<file path="src/rtl/wr_bus_arb_pkg.sv">
// Shared types and helpers for the write-bus arbiter.
package wr_bus_arb_pkg;

  typedef enum logic {
    IDLE    = 1'b0,
    GRANTED = 1'b1
  } state_t;

  localparam int ERR_CNT_W = 8;

  // Width of an owner index; never narrower than one bit.
  function automatic int idx_w(input int n);
    return (n > 1) ? $clog2(n) : 1;
  endfunction

endpackage

</file>
<file path="src/rtl/wr_bus_arbiter_rr_picker.sv">
// Combinational round-robin search: first asserted request strictly after rr_last.
module rr_picker
  import wr_bus_arb_pkg::*;
#(
  parameter int NUM_REQ = 4,
  parameter int IDX_W   = idx_w(NUM_REQ)
) (
  input  logic [NUM_REQ-1:0] req,
  input  logic [IDX_W-1:0]   rr_last,
  output logic               valid,
  output logic [IDX_W-1:0]   sel
);

  always_comb begin
    int k;
    valid = 1'b0;
    sel   = '0;
    k     = 0;
    for (int d = 1; d <= NUM_REQ; d++) begin
      k = (int'(rr_last) + d) % NUM_REQ;
      if (!valid && req[IDX_W'(k)]) begin
        valid = 1'b1;
        sel   = IDX_W'(k);
      end
    end
  end

endmodule

</file>
<file path="src/rtl/wr_bus_arbiter.sv">
// Round-robin arbiter sharing one write bus between NUM_REQ requesters,
// with an address window guard on writes and a bounded hold time.
//
// state   | meaning
// IDLE    | no owner, bus outputs driven to zero
// GRANTED | rr_last owns the bus; its ce/wr/addr/data are registered onto the bus
module wr_bus_arbiter
  import wr_bus_arb_pkg::*;
#(
  parameter int NUM_REQ  = 4,
  parameter int ADDR_W   = 8,
  parameter int DATA_W   = 8,
  parameter int ADDR_MIN = 0,
  parameter int ADDR_MAX = 255,
  parameter int MAX_HOLD = 16
) (
  input  logic                      clk,
  input  logic                      rst,
  input  logic [NUM_REQ-1:0]        req,
  output logic [NUM_REQ-1:0]        gnt,
  input  logic [NUM_REQ-1:0]        ce_i,
  input  logic [NUM_REQ-1:0]        wr_i,
  input  logic [NUM_REQ*ADDR_W-1:0] addr_i,
  input  logic [NUM_REQ*DATA_W-1:0] data_i,
  output logic                      ce_o,
  output logic                      wr_o,
  output logic [ADDR_W-1:0]         addr_o,
  output logic [DATA_W-1:0]         data_o,
  output logic                      range_err,
  output logic                      preempt,
  output logic [ERR_CNT_W-1:0]      err_cnt
);

  localparam int IDX_W  = idx_w(NUM_REQ);
  localparam int HOLD_W = $clog2(MAX_HOLD + 2);
  localparam int SPAN   = ADDR_MAX - ADDR_MIN;
  localparam logic [ADDR_W:0]     WIN_LO   = ADDR_MIN[ADDR_W:0];
  localparam logic [ADDR_W:0]     WIN_SPAN = SPAN[ADDR_W:0];
  localparam logic [NUM_REQ-1:0]  REQ_ONE  = {{(NUM_REQ-1){1'b0}}, 1'b1};

  typedef logic [IDX_W-1:0] idx_t;

  state_t                 state, state_n;
  idx_t                   rr_last, rr_last_n;   // doubles as the owner index while GRANTED
  logic [HOLD_W-1:0]      hold_cnt, hold_cnt_n;
  logic [NUM_REQ-1:0]     gnt_n;
  logic                   ce_n, wr_n, range_err_n, preempt_n;
  logic [ADDR_W-1:0]      addr_n;
  logic [DATA_W-1:0]      data_n;
  logic [ERR_CNT_W-1:0]   err_cnt_n;

  logic [ADDR_W-1:0]      addr_arr [NUM_REQ];
  logic [DATA_W-1:0]      data_arr [NUM_REQ];

  for (genvar g = 0; g < NUM_REQ; g++) begin : g_unpack
    assign addr_arr[g] = addr_i[g*ADDR_W +: ADDR_W];
    assign data_arr[g] = data_i[g*DATA_W +: DATA_W];
  end

  logic [NUM_REQ-1:0] owner_mask, pick_req;
  logic               pick_valid;
  idx_t               pick_sel;
  logic [ADDR_W-1:0]  own_addr;
  logic [ADDR_W:0]    addr_off;
  logic               in_window, hold_expired;

  assign owner_mask = REQ_ONE << rr_last;
  assign pick_req   = (state == GRANTED) ? (req & ~owner_mask) : req;

  rr_picker #(
    .NUM_REQ (NUM_REQ),
    .IDX_W   (IDX_W)
  ) u_picker (
    .req     (pick_req),
    .rr_last (rr_last),
    .valid   (pick_valid),
    .sel     (pick_sel)
  );

  // Offset from the window base wraps high for addresses below ADDR_MIN,
  // so a single unsigned compare covers both bounds.
  assign own_addr     = addr_arr[rr_last];
  assign addr_off     = {1'b0, own_addr} - WIN_LO;
  assign in_window    = (addr_off <= WIN_SPAN);
  assign hold_expired = (MAX_HOLD != 0) && (int'(hold_cnt) >= MAX_HOLD - 1);

  always_ff @(posedge clk or posedge rst) begin
    if (rst) begin
      state     <= IDLE;
      rr_last   <= idx_t'(NUM_REQ - 1);
      hold_cnt  <= '0;
      gnt       <= '0;
      ce_o      <= 1'b0;
      wr_o      <= 1'b0;
      addr_o    <= '0;
      data_o    <= '0;
      range_err <= 1'b0;
      preempt   <= 1'b0;
      err_cnt   <= '0;
    end else begin
      state     <= state_n;
      rr_last   <= rr_last_n;
      hold_cnt  <= hold_cnt_n;
      gnt       <= gnt_n;
      ce_o      <= ce_n;
      wr_o      <= wr_n;
      addr_o    <= addr_n;
      data_o    <= data_n;
      range_err <= range_err_n;
      preempt   <= preempt_n;
      err_cnt   <= err_cnt_n;
    end
  end

  always_comb begin
    state_n     = state;
    rr_last_n   = rr_last;
    hold_cnt_n  = hold_cnt;
    gnt_n       = gnt;
    ce_n        = 1'b0;
    wr_n        = 1'b0;
    addr_n      = '0;
    data_n      = '0;
    range_err_n = 1'b0;
    preempt_n   = 1'b0;
    err_cnt_n   = err_cnt;

    case (state)
      IDLE: begin
        gnt_n = '0;
        if (pick_valid) begin
          state_n    = GRANTED;
          rr_last_n  = pick_sel;
          hold_cnt_n = '0;
          gnt_n      = REQ_ONE << pick_sel;
        end
      end

      GRANTED: begin
        addr_n = own_addr;
        data_n = data_arr[rr_last];
        if (ce_i[rr_last] && wr_i[rr_last] && !in_window) begin
          range_err_n = 1'b1;
          if (err_cnt != '1) err_cnt_n = err_cnt + 1'b1;
        end else begin
          ce_n = ce_i[rr_last];
          wr_n = wr_i[rr_last];
        end

        if (!req[rr_last]) begin
          if (pick_valid) begin
            rr_last_n  = pick_sel;
            hold_cnt_n = '0;
            gnt_n      = REQ_ONE << pick_sel;
          end else begin
            state_n = IDLE;
            gnt_n   = '0;
          end
        end else if (hold_expired && pick_valid) begin
          preempt_n  = 1'b1;
          rr_last_n  = pick_sel;
          hold_cnt_n = '0;
          gnt_n      = REQ_ONE << pick_sel;
        end else if (hold_cnt != '1) begin
          hold_cnt_n = hold_cnt + 1'b1;
        end
      end

      default: begin
        state_n = IDLE;
        gnt_n   = '0;
      end
    endcase
  end

endmodule

</file>
<file path="config.mk">
export PLATFORM = asap7
export DESIGN_NAME = wr_bus_arbiter
export DESIGN_NICKNAME = d
export VERILOG_FILES = /design/src/rtl/wr_bus_arb_pkg.sv /design/src/rtl/wr_bus_arbiter_rr_picker.sv /design/src/rtl/wr_bus_arbiter.sv
export SDC_FILE = /design/constraint.sdc
export NUM_CORES = 1
export LEC_CHECK = 0
export CAP_MARGIN = 10
export CELL_PAD_IN_SITES_DETAIL_PLACEMENT = 1
export CELL_PAD_IN_SITES_GLOBAL_PLACEMENT = 2
export CORE_UTILIZATION = 37
export CORNER = TC
export DETAILED_ROUTE_END_ITERATION = 10
export DONT_BUFFER_PORTS = 1
export PLACE_DENSITY_LB_ADDON = 0.1
export SLEW_MARGIN = 20
export SYNTH_ARGS = -nofsm -noshare
export SYNTH_HDL_FRONTEND = slang
export SYNTH_HIERARCHICAL = 1
export SYNTH_MINIMUM_KEEP_SIZE = 0
export SYNTH_SLANG_ARGS = --single-unit
export TNS_END_PERCENT = 5
</file>
<file path="constraint.sdc">
# times in ps, capacitances in fF
create_clock -name clk -period 470 [get_ports clk]
set_input_delay 70.5 -clock clk [delete_from_list [all_inputs] [get_ports clk]]
set_output_delay 70.5 -clock clk [all_outputs]
set_load 2 [all_outputs]
</file>
# After elaboration in Yosys (flattened, before gate mapping)
# Index checks and enable logic that the tools add are counted.
[word_totals] ff_bits=40 inputBits=78 out_inout_bits=32 wordCells=106
[op_classes] n_addsub=6 order_cmp=8 eq_ne=4 n_shift=2 n_mux=60 bitwise_logic=4 reduce_logical=11
[op_table] cell="$mux W8" n=6
[op_table] cell="$bmux W8 S2" n=2
[op_table] cell="$mux W1" n=26
[op_table] cell="$mux W5" n=4
[op_table] cell="$lt A2 B4 Y1 const B" n=4
[op_table] cell="$mux W4" n=4
[op_table] cell="$bmux W1 S2" n=7
[op_table] cell="$mux W2" n=7
[op_table] cell="$pmux W5 S2" n=1
[op_table] cell="$add A8 B1 Y8 const B" n=1
[op_table] cell="$le A8 B8 Y1 const B" n=1
[op_table] cell="$ne A8 B8 Y1 const B" n=1
[op_table] cell="$pmux W4 S2" n=1
[op_table] cell="$shl A1 B2 Y4 const A" n=2
[op_table] cell="$logic_and A1 B1 Y1" n=6
[op_table] cell="$add A5 B1 Y5 const B" n=1
[op_table] cell="$ge A5 B4 Y1 const B" n=1
[op_table] cell="$ne A5 B5 Y1 const B" n=1
[op_table] cell="$add A2 B1 Y2 const B" n=2
[op_table] cell="$add A2 B2 Y2 const B" n=2
[op_table] cell="$and A4 B4 Y4" n=1
[op_table] cell="$logic_not A1 Y1" n=4
[op_table] cell="$ne A4 B2 Y1 const B" n=1
[op_table] cell="$not A4 Y4" n=1
[op_table] cell="other kinds (8)" n=8

# Depth between registers and ports, before layout
# Gate-level depths: netlist of the first run.
[depth] ltp_word=21 mapped_depth=11 mapped_depth_nobuf=10

# Cells and area by module
# The synthesis of the first run kept the hierarchy.
[modules_own_cells] mod="wr_bus_arbiter" n_inst=1 cells_each=251 area_per_inst_um2=30.516 seq_area_each_um2=11.751
[modules_own_cells] mod="rr_picker" n_inst=1 cells_each=16 area_per_inst_um2=1.298 seq_area_each_um2=0.000

# Worst setup path after synthesis of the first run
# No wires, ideal clock.
[synth_path] path_type="reg2reg" startpoint="register rr_last[1]" endpoint="register hold_cnt[1]" setup_ps=20.5 arrival_ps=365.6 path_slack_ps=83.9 stages_incl_launch_ff=10 synth_period_minus_slack_ps=386.1 path_cell_list="DFFASRHQNx1 > INVx2 > BUFx2 > BUFx2 > OA21x2 > OR4x1 > INVx1 > AO21x1 > AND2x2 > AO221x2"
[synth_between] elab_chain_cells=21 elab_cells_between_ends=38 classes_between="add/sub (4); eq/ne (1); shift (1); mux (23); bitwise (2); reduce/logical (7)"
[synth_rtl] element="start, declared" line_no="wr_bus_arbiter.sv:44" source="idx_t rr_last, rr_last_n;"
[synth_rtl] element="start signal, assigned" line_no="wr_bus_arbiter.sv:90" source="rr_last <= idx_t'(NUM_REQ - 1);"
[synth_rtl] element="start signal, assigned" line_no="wr_bus_arbiter.sv:102" source="rr_last <= rr_last_n;"
[synth_rtl] element="$shl A1 B2 Y4 (*)" line_no="wr_bus_arbiter.sv:67" source="assign owner_mask = REQ_ONE << rr_last;"
[synth_rtl] element="$not A4 Y4 (*)" line_no="wr_bus_arbiter.sv:68" source="assign pick_req = (state == GRANTED) ? (req & ~owner_mask) : req;"
[synth_rtl] element="$and A4 B4 Y4 (*)" line_no="wr_bus_arbiter.sv:68"
[synth_rtl] element="$mux W4 (*)" line_no="wr_bus_arbiter.sv:68"
[synth_rtl] element="via pick_req[0]" line_no="wr_bus_arbiter.sv:60" source="logic [NUM_REQ-1:0] owner_mask, pick_req;"
[synth_rtl] element="$bmux W1 S2" line_no="wr_bus_arbiter_rr_picker.sv:21" source="if (!valid && req[IDX_W'(k)]) begin"
[synth_rtl] element="$mux W1 (not written as such) (2 in series)" line_no="wr_bus_arbiter_rr_picker.sv:21"
[synth_rtl] element="$mux W1" line_no="wr_bus_arbiter_rr_picker.sv:21"
[synth_rtl] element="(+6 left out)"
[synth_rtl] element="$logic_not A1 Y1" line_no="wr_bus_arbiter_rr_picker.sv:21"
[synth_rtl] element="$logic_and A1 B1 Y1" line_no="wr_bus_arbiter_rr_picker.sv:21"
[synth_rtl] element="$mux W1 (*)" line_no="wr_bus_arbiter_rr_picker.sv:21"
[synth_rtl] element="via pick_valid" line_no="wr_bus_arbiter.sv:61" source="logic pick_valid;"
[synth_rtl] element="$logic_and A1 B1 Y1" line_no="wr_bus_arbiter.sv:159" source="end else if (hold_expired && pick_valid) begin"
[synth_rtl] element="$mux W5" line_no="wr_bus_arbiter.sv:159"
[synth_rtl] element="$mux W5" line_no="wr_bus_arbiter.sv:150" source="if (!req[rr_last]) begin"
[synth_rtl] element="$pmux W5 S2" line_no="wr_bus_arbiter.sv:128" source="case (state)"
[synth_rtl] element="end signal, assigned" line_no="wr_bus_arbiter.sv:103" source="hold_cnt <= hold_cnt_n;"
[synth_rtl] element="end, declared" line_no="wr_bus_arbiter.sv:45" source="logic [HOLD_W-1:0] hold_cnt, hold_cnt_n;"
# The timed path passes the listed nets; every way through them passes the cells marked *. The select of a mux whose other input is x is not followed.
# A chain may end at the register's enable or synchronous reset.

# Final worst setup path of the first run
# Ends and elaborated chain as after synthesis.

==> results of run 1 <==
metal layers:
layer  routed length [um]  global-route usage [%]  share of wire [%]
M4                     91                    4.46                 13
M2                    253                    13.4                 36
M5                     69                    4.59                9.9
M6                      0                       0                  0
M3                    279                    11.2                 40
M7                      0                       0                  0
kinds of logic after synthesis:
| family | count (synthesis) | synth area share (%) |
|---|---|---|
| other cells | 2 | 0.275 |
| compound gates | 93 | 29.9 |
| flops | 31 | 36.9 |
| buf+inv | 63 | 11.1 |
| simple gates | 78 | 21.7 |
power by group through the flow:
stage	Clock (W)	Sequential (W)	Combinational, W
floorplan	0	0.000140	0.000314
global placement	0	0.000142	0.000330
detailed placement	0	0.000143	0.000331
CTS	0.0000511	0.000141	0.000331
global route	0.0000535	0.000142	0.000346
finish	0.0000505	0.000140	0.000327
metrics by stage:
stage | utilization [%] | power [W] | std cells
final | 41.1 | 0.000517 | 363
after global routing | 41.1 | 0.000542 | 363
after CTS | 41.1 | 0.000523 | 363
after detailed placement | 40.3 | 0.000474 | 355
after global placement | 40.3 | 0.000472 | 355
after floorplan | - | 0.000454 | 305
state kept, by name, summed over array words and instances (netlist names):
register / flops
addr_o: 8
data_o: 8
hold_cnt: 5
gnt: 4
rr_last: 2
ce_o: 1
preempt: 1
state: 1
wr_o: 1
worst max-delay path by stage:
stage	slack (ps)	startpoint	endpoint	cells after the start
2_1_floorplan	84	rr_last[1]	hold_cnt[1]	9
3_5_place_dp	93	rr_last[0]	gnt[3]	7
3_3_place_gp	98	rr_last[1]	hold_cnt[1]	7
5_1_grt	76	rr_last[1]	gnt[3]	7
4_1_cts	90	rr_last[1]	hold_cnt[1]	7
6_report	92	rr_last[1]	hold_cnt[1]	7
layout make-up:
type                            instances  area (um2)
Fill cell                             580        49.9
Multi-Input combinational cell        171        16.4
Sequential cell                        31        11.8
Tap cell                               68        1.98
Tie cell                               40        1.75
Inverter                               39        1.72
Clock buffer                            8       0.714
Timing Repair Buffer                    6       0.525
cells in the final DEF (no fill, tap or decap), types with 7 or more instances in the layout:
cell type and count:
TIELOx1 9, AO21x1 49, OR2x2 19, OA21x2 8, AND2x2 42, INVx1 38, BUFx2 7, DFFASRHQNx1 31
TIEHIx1 31, OA211x2 22
==> reports/metrics.csv, run 1 <==
stage,metric,value,unit
outcome,status,finished clean,
timing,setup_viol,0,
detailed_routing,drtIter0Drc,58,
floorplan,die_w,11.3,um
place,place_worst_setup_slack,92.9,ps
floorplan,start_util,37.5,%
clocking,clk_pin_slew,31,ps
synthesis,synth_commonest_cells,"49 x AO21x1, 42 x AND2x2, 38 x INVx1",
synthesis,synth_most_common_cell,AO21x1,
timing,finClkSkew,4.27,ps
power,power_switching,0.000205,W
clocking,cts_hold_buffers,0,
critical_path,worst_ep_arrival_time,413,ps
floorplan,fp.dieH,11.3,um
global_routing,grt_overflow_total,0,
detailed_routing,avgViaCountPerCell,6.27,
detailed_routing,firstDrtPassIters,3,
synthesis,netlist_area,31.8,um2
power,swShare,39.6,%
clocking,clock_path_buffers,2,
power,intPower,0.000313,W
detailed_routing,vias,2277,
power,ir_worst_vdd,0.00277,V
power,clkPwrFrac,9.8,%
power,power_frac_comb,63.2,%
timing,tns,0,ps
clocking,cts_tree,built,
critical_path,path_buf_inv,2,
clocking,clock_sinks,31,
synthesis,syn-instance-count,267,
critical_path,cp_top_family,compound AO/OA/AOI/OAI gates,
detailed_routing,ant_nets,0,
clocking,root_buffer,BUFx2,
critical_path,crit_fanout,41,
critical_path,cp_cell_sequence,"BUFx3, OA21x2, OR4x1, INVx1, AO21x1, AND2x2, AO221x2",
global_routing,grt_max_degree,42,
finish,stdcell_area,34.9,um2
timing,finalHoldViolations,0,
floorplan,io_pins,110,
critical_path,setup.worst_path.end_class,flop,
critical_path,timing.rr.end,hold_cnt[1],
power,seqPwrFrac,27.1,%
timing,worst_slew_pin_slew,191,ps
finish,drive_gt1_share,36.6,%
place,placed_cell_area,34.2,um2
clocking,clk_latency,50,ps
synthesis,synth_warnings,33,
timing,finalMaxSlewViolations,0,
timing,layout_setup_ws,92.2,ps
critical_path,r2r_slack,92,ps
place,gp_congestion,0.539,
critical_path,reg2regPathDepth,7,
critical_path,crit_type,flop to flop,
detailed_routing,wire_per_inst,1.91,um
synthesis,synth_area_per_cell,0.119,um2
clocking,cts_buffers,5,
floorplan,fp-row-count,34,
clocking,htreeDepth,2,
global_routing,grt.total_usage,6.70,%
timing,rsz0062_at_grt,no,
critical_path,slowest_stage,DFFASRHQNx1,
clocking,postCtsSetupBuffers,0,
power,leakagePower,22.2,nW
synthesis,ys_types,27,
synthesis,ys_seq_area_share,36.9,%
detailed_routing,drc,0,
synthesis,async_flop_share,100,%
place,portBuffers,0,
finish,num_antenna_cells,0,
timing,timing.hold.ws,43.8,ps
power,power_density,14800,mW/mm2
timing,max_freq,2650,MHz
finish,syn_to_final_growth,9.62,%
finish,nets,372,
floorplan,core,84.8,um2
place,dp_hpwl,548,um
synthesis,synth_top_area_share,36.9,%
synthesis,synth_top_area_cell,DFFASRHQNx1,
global_routing,grt_pass1_vias,2347,
global_routing,grt_pass1_wl,1070,um
timing,period_minus_slack,378,ps
floorplan,die_area,127,um2
synthesis,synth-seq-cells,31,
worst_hold_path,hp-class,primary input to async pin,
timing,slew_headroom,40.2,%
critical_path,required,505,ps
critical_path,max_stage_delay,69,ps
synthesis,ys_top_cells_by_area,"DFFASRHQNx1 37%, AO21x1 13%, AND2x2 12%",
timing,min_period_over_period,80.4,%
synthesis,synth_flop_cell,DFFASRHQNx1,
clocking,cts-resized-gates,0,
detailed_routing,wl,694,um
critical_path,rr_startpoint,rr_last[1],
critical_path,critPathLaunchType,flop,
job,maxCapViolations,0,
Power figures use the tool's default switching activity.
==> inputs of run 2 (changes only) <==
Settings changed: ABC_AREA from default to 1, CORE_UTILIZATION 37 to 38.
Clock period 470 ps to 371 ps, I/O delays scaled along.
==> reports/metrics.csv, run 2 <==
stage,metric,value,unit,change
clocking,cts_buffers,5,,unchanged
synthesis,ys_top_cells_by_area,"DFFASRHQNx1 35%, AO22x1 14%, OA21x2 6.0%",,"was DFFASRHQNx1 37%, AO21x1 13%, AND2x2 12%"
timing,finalMaxSlewViolations,0,,unchanged
global_routing,grt_max_degree,22,,was 42
detailed_routing,wl,725,um,was 694 um
detailed_routing,wire_per_inst,1.95,um,was 1.91 um
synthesis,synth_area_per_cell,0.134,um2,was 0.119 um2
detailed_routing,drc,0,,unchanged
clocking,cts_tree,built,,unchanged
synthesis,ys_seq_area_share,34.6,%,was 36.9%
global_routing,grt_pass1_vias,2280,,"was 2,347"
power,ir_worst_vdd,0.00351,V,was 0.00277 V
place,dp_hpwl,600,um,was 548 um
timing,max_freq,2810,MHz,was 2650 MHz
power,power_density,20900,mW/mm2,"was 14,800 mW/mm2"
place,gp_congestion,0.523,,was 0.539
detailed_routing,vias,2265,,"was 2,277"
synthesis,synth_top_area_share,34.6,%,was 36.9%
timing,timing.hold.ws,23.7,ps,was 43.8 ps
timing,min_period_over_period,95.8,%,was 80.4%
critical_path,slowest_stage,DFFASRHQNx1,,unchanged
finish,num_antenna_cells,0,,unchanged
clocking,cts_hold_buffers,0,,unchanged
power,leakagePower,24.2,nW,was 22.2 nW
clocking,clock_path_buffers,2,,unchanged
synthesis,synth_most_common_cell,INVx1,,was AO21x1
finish,seq_area,11.8,um2,unchanged
synthesis,ys_types,26,,was 27
timing,finClkSkew,4.55,ps,was 4.27 ps
place,portBuffers,0,,unchanged
critical_path,cp_top_family,simple AND/OR/NAND/NOR gates,,was compound AO/OA/AOI/OAI gates
clocking,root_buffer,BUFx2,,unchanged
clocking,clock_sinks,31,,unchanged
floorplan,core,86.3,um2,was 84.8 um2
worst_hold_path,hp-class,primary input to flop,,was primary input to async pin
finish,drive_gt1_share,28.7,%,was 36.6%
timing,slew_headroom,40.1,%,was 40.2%
synthesis,synth_top_area_cell,DFFASRHQNx1,,unchanged
critical_path,crit_fanout,7,,was 41
finish,reg_top3,"addr_o: 8 flops, data_o: 8 flops, hold_cnt: 5 flops",,unchanged
detailed_routing,firstDrtPassIters,2,,was 3
critical_path,cp.depth,16,,was 7
timing,period_minus_slack,355,ps,was 378 ps
global_routing,grt.total_usage,6.68,%,was 6.70%
detailed_routing,ant_nets,0,,unchanged
finish,layout_common_cells,"36 x AO22x1, 35 x INVx1, 31 x DFFASRHQNx1, 31 x TIEHIx1, 20 x OA21x2",,"was 49 x AO21x1, 42 x AND2x2, 38 x INVx1, 31 x DFFASRHQNx1, 31 x TIEHIx1"
place,placed_cell_area,37.8,um2,was 34.2 um2
critical_path,required,408,ps,was 505 ps
global_routing,grt_pass1_wl,1120,um,was 1070 um
floorplan,die_area,131,um2,was 127 um2
floorplan,fp-row-count,34,,unchanged
power,clkPwrFrac,8.5,%,was 9.8%
power,power_frac_comb,70.6,%,was 63.2%
synthesis,syn-instance-count,254,,was 267
floorplan,start_util,39.4,%,was 37.5%
floorplan,die_w,11.5,um,was 11.3 um
finish,final_common_cell,AO22x1,,was AO21x1
synthesis,synth_warnings,33,,unchanged
critical_path,max_stage_delay,65,ps,was 69 ps
timing,finalHoldViolations,0,,unchanged
critical_path,critPathLaunchType,flop,,unchanged
power,seqPwrFrac,20.9,%,was 27.1%
finish,nets,380,,was 372
critical_path,cp_cell_sequence,"BUFx6f, INVx5, NOR2x2, AOI21x1, INVx2, NAND2x1, NAND2x2, NAND2x2, INVx3, NOR2x2, NOR2x1, AOI21x1, INVx2, AOI21x1, NAND2x1, OAI21x1",,"was BUFx3, OA21x2, OR4x1, INVx1, AO21x1, AND2x2, AO221x2"
finish,stdcell_area,39.2,um2,was 34.9 um2
clocking,clk_pin_slew,32,ps,was 31 ps
finish,syn_to_final_growth,15.4,%,was 9.62%
power,finalPower,0.000820,W,was 0.000517 W
critical_path,path_buf_inv,5,,was 2
floorplan,fp.dieH,11.5,um,was 11.3 um
outcome,status,finished clean,,unchanged
critical_path,setup.worst_path.end_class,flop,,unchanged
detailed_routing,avgViaCountPerCell,6.11,,was 6.27
global_routing,grt_overflow_total,0,,unchanged
synthesis,async_flop_share,100,%,unchanged
job,maxCapViolations,0,,unchanged
timing,tns,0,ps,unchanged
power,intPower,0.000419,W,was 0.000313 W
floorplan,io_pins,110,,unchanged
critical_path,crit_top_cell,AOI21x1,,
finish,multi_input_comb_area,18.3,um2,was 16.4 um2
power,swShare,48.8,%,was 39.6%
synthesis,synth-seq-cells,31,,unchanged
critical_path,reg2regPathDepth,16,,was 7
clocking,htreeDepth,2,,unchanged
synthesis,synth_commonest_cells,"41 x INVx1, 36 x AO22x1, 31 x DFFASRHQNx1",,"was 49 x AO21x1, 42 x AND2x2, 38 x INVx1"
power,power_switching,0.000400,W,was 0.000205 W
finish,fillerInstances,576,,was 580
timing,worst_slew_pin_slew,192,ps,was 191 ps
synthesis,synth_flop_cell,DFFASRHQNx1,,unchanged
clocking,clk_latency,51,ps,was 50 ps
worst_hold_path,whs_path_depth,2,,
timing,setup_viol,0,,unchanged
critical_path,worst_ep_arrival_time,393,ps,was 413 ps
detailed_routing,drtIter0Drc,37,,was 58
synthesis,netlist_area,33.9,um2,was 31.8 um2
critical_path,crit_type,flop to flop,,unchanged
[run 2: power groups by stage]
stage	Sequential, W	Clock (W)	Combinational, W
2_1_floorplan	0.000173	0	0.000515
3_3_place_gp	0.000174	0	0.000563
3_5_place_dp	0.000175	0	0.000566
4_1_cts	0.000172	0.0000715	0.000567
5_1_grt	0.000174	0.0000742	0.000613
6_report	0.000172	0.0000698	0.000578
[run 2: area by class of cell]
type	instances	share of cell area [%]
well taps	68	5.06
repair buffers	21	4.99
flip-flops and latches	31	30.0
multi-input cells	154	46.8
clock buffers	7	1.90
inverters	49	6.59
tie cells	40	4.47
clock inverters	1	0.186
[run 2: what timing repair did]
item	4_1_cts	5_1_grt
endpoints found under the setup margin	0	7
setup buffers	0	6
gates resized for setup	0	1
[run 2: logic make-up after synthesis]
family | count (synthesis) | synth area share [%]
compound gates | 87 | 30.8
xor+xnor | 4 | 1.89
buf+inv | 67 | 12.1
flops | 31 | 34.6
other cells | 2 | 0.258
simple gates | 63 | 20.4
[run 2: worst paths after layout]
| path | from | to | slack, ps |
|---|---|---|---|
| setup / recovery | rr_last[1] | gnt[1] | 16 |
| hold / removal | data_i[15] | data_o[7] | 24 |
| setup reg to reg | rr_last[1] | gnt[1] | 16 |
| hold reg to reg | gnt[0] | gnt[0] | 58 |
| max in group asynchronous | rst | data_o[6] | 248 |
| min in group asynchronous | rst | gnt[1] | 28 |
[run 2: per-stage QoR]
step	std cells	util, %	setup slack [ps]
4_1_cts	365	44.8	2.41
2_1_floorplan	292	-	-2.31
3_3_place_gp	357	43.8	9.57
3_5_place_dp	357	43.8	3.63
6_report	371	45.4	15.6
5_1_grt	371	45.4	-0.0880
[run 2: per-layer routing]
layer | wire (um) | share of wire (%) | track usage [%]
M6 | 0 | 0 | 0
M5 | 68 | 9.4 | 3.73
M3 | 304 | 42 | 11.7
M7 | 0 | 0 | 0
M2 | 277 | 38 | 14.9
M4 | 74 | 10 | 2.86
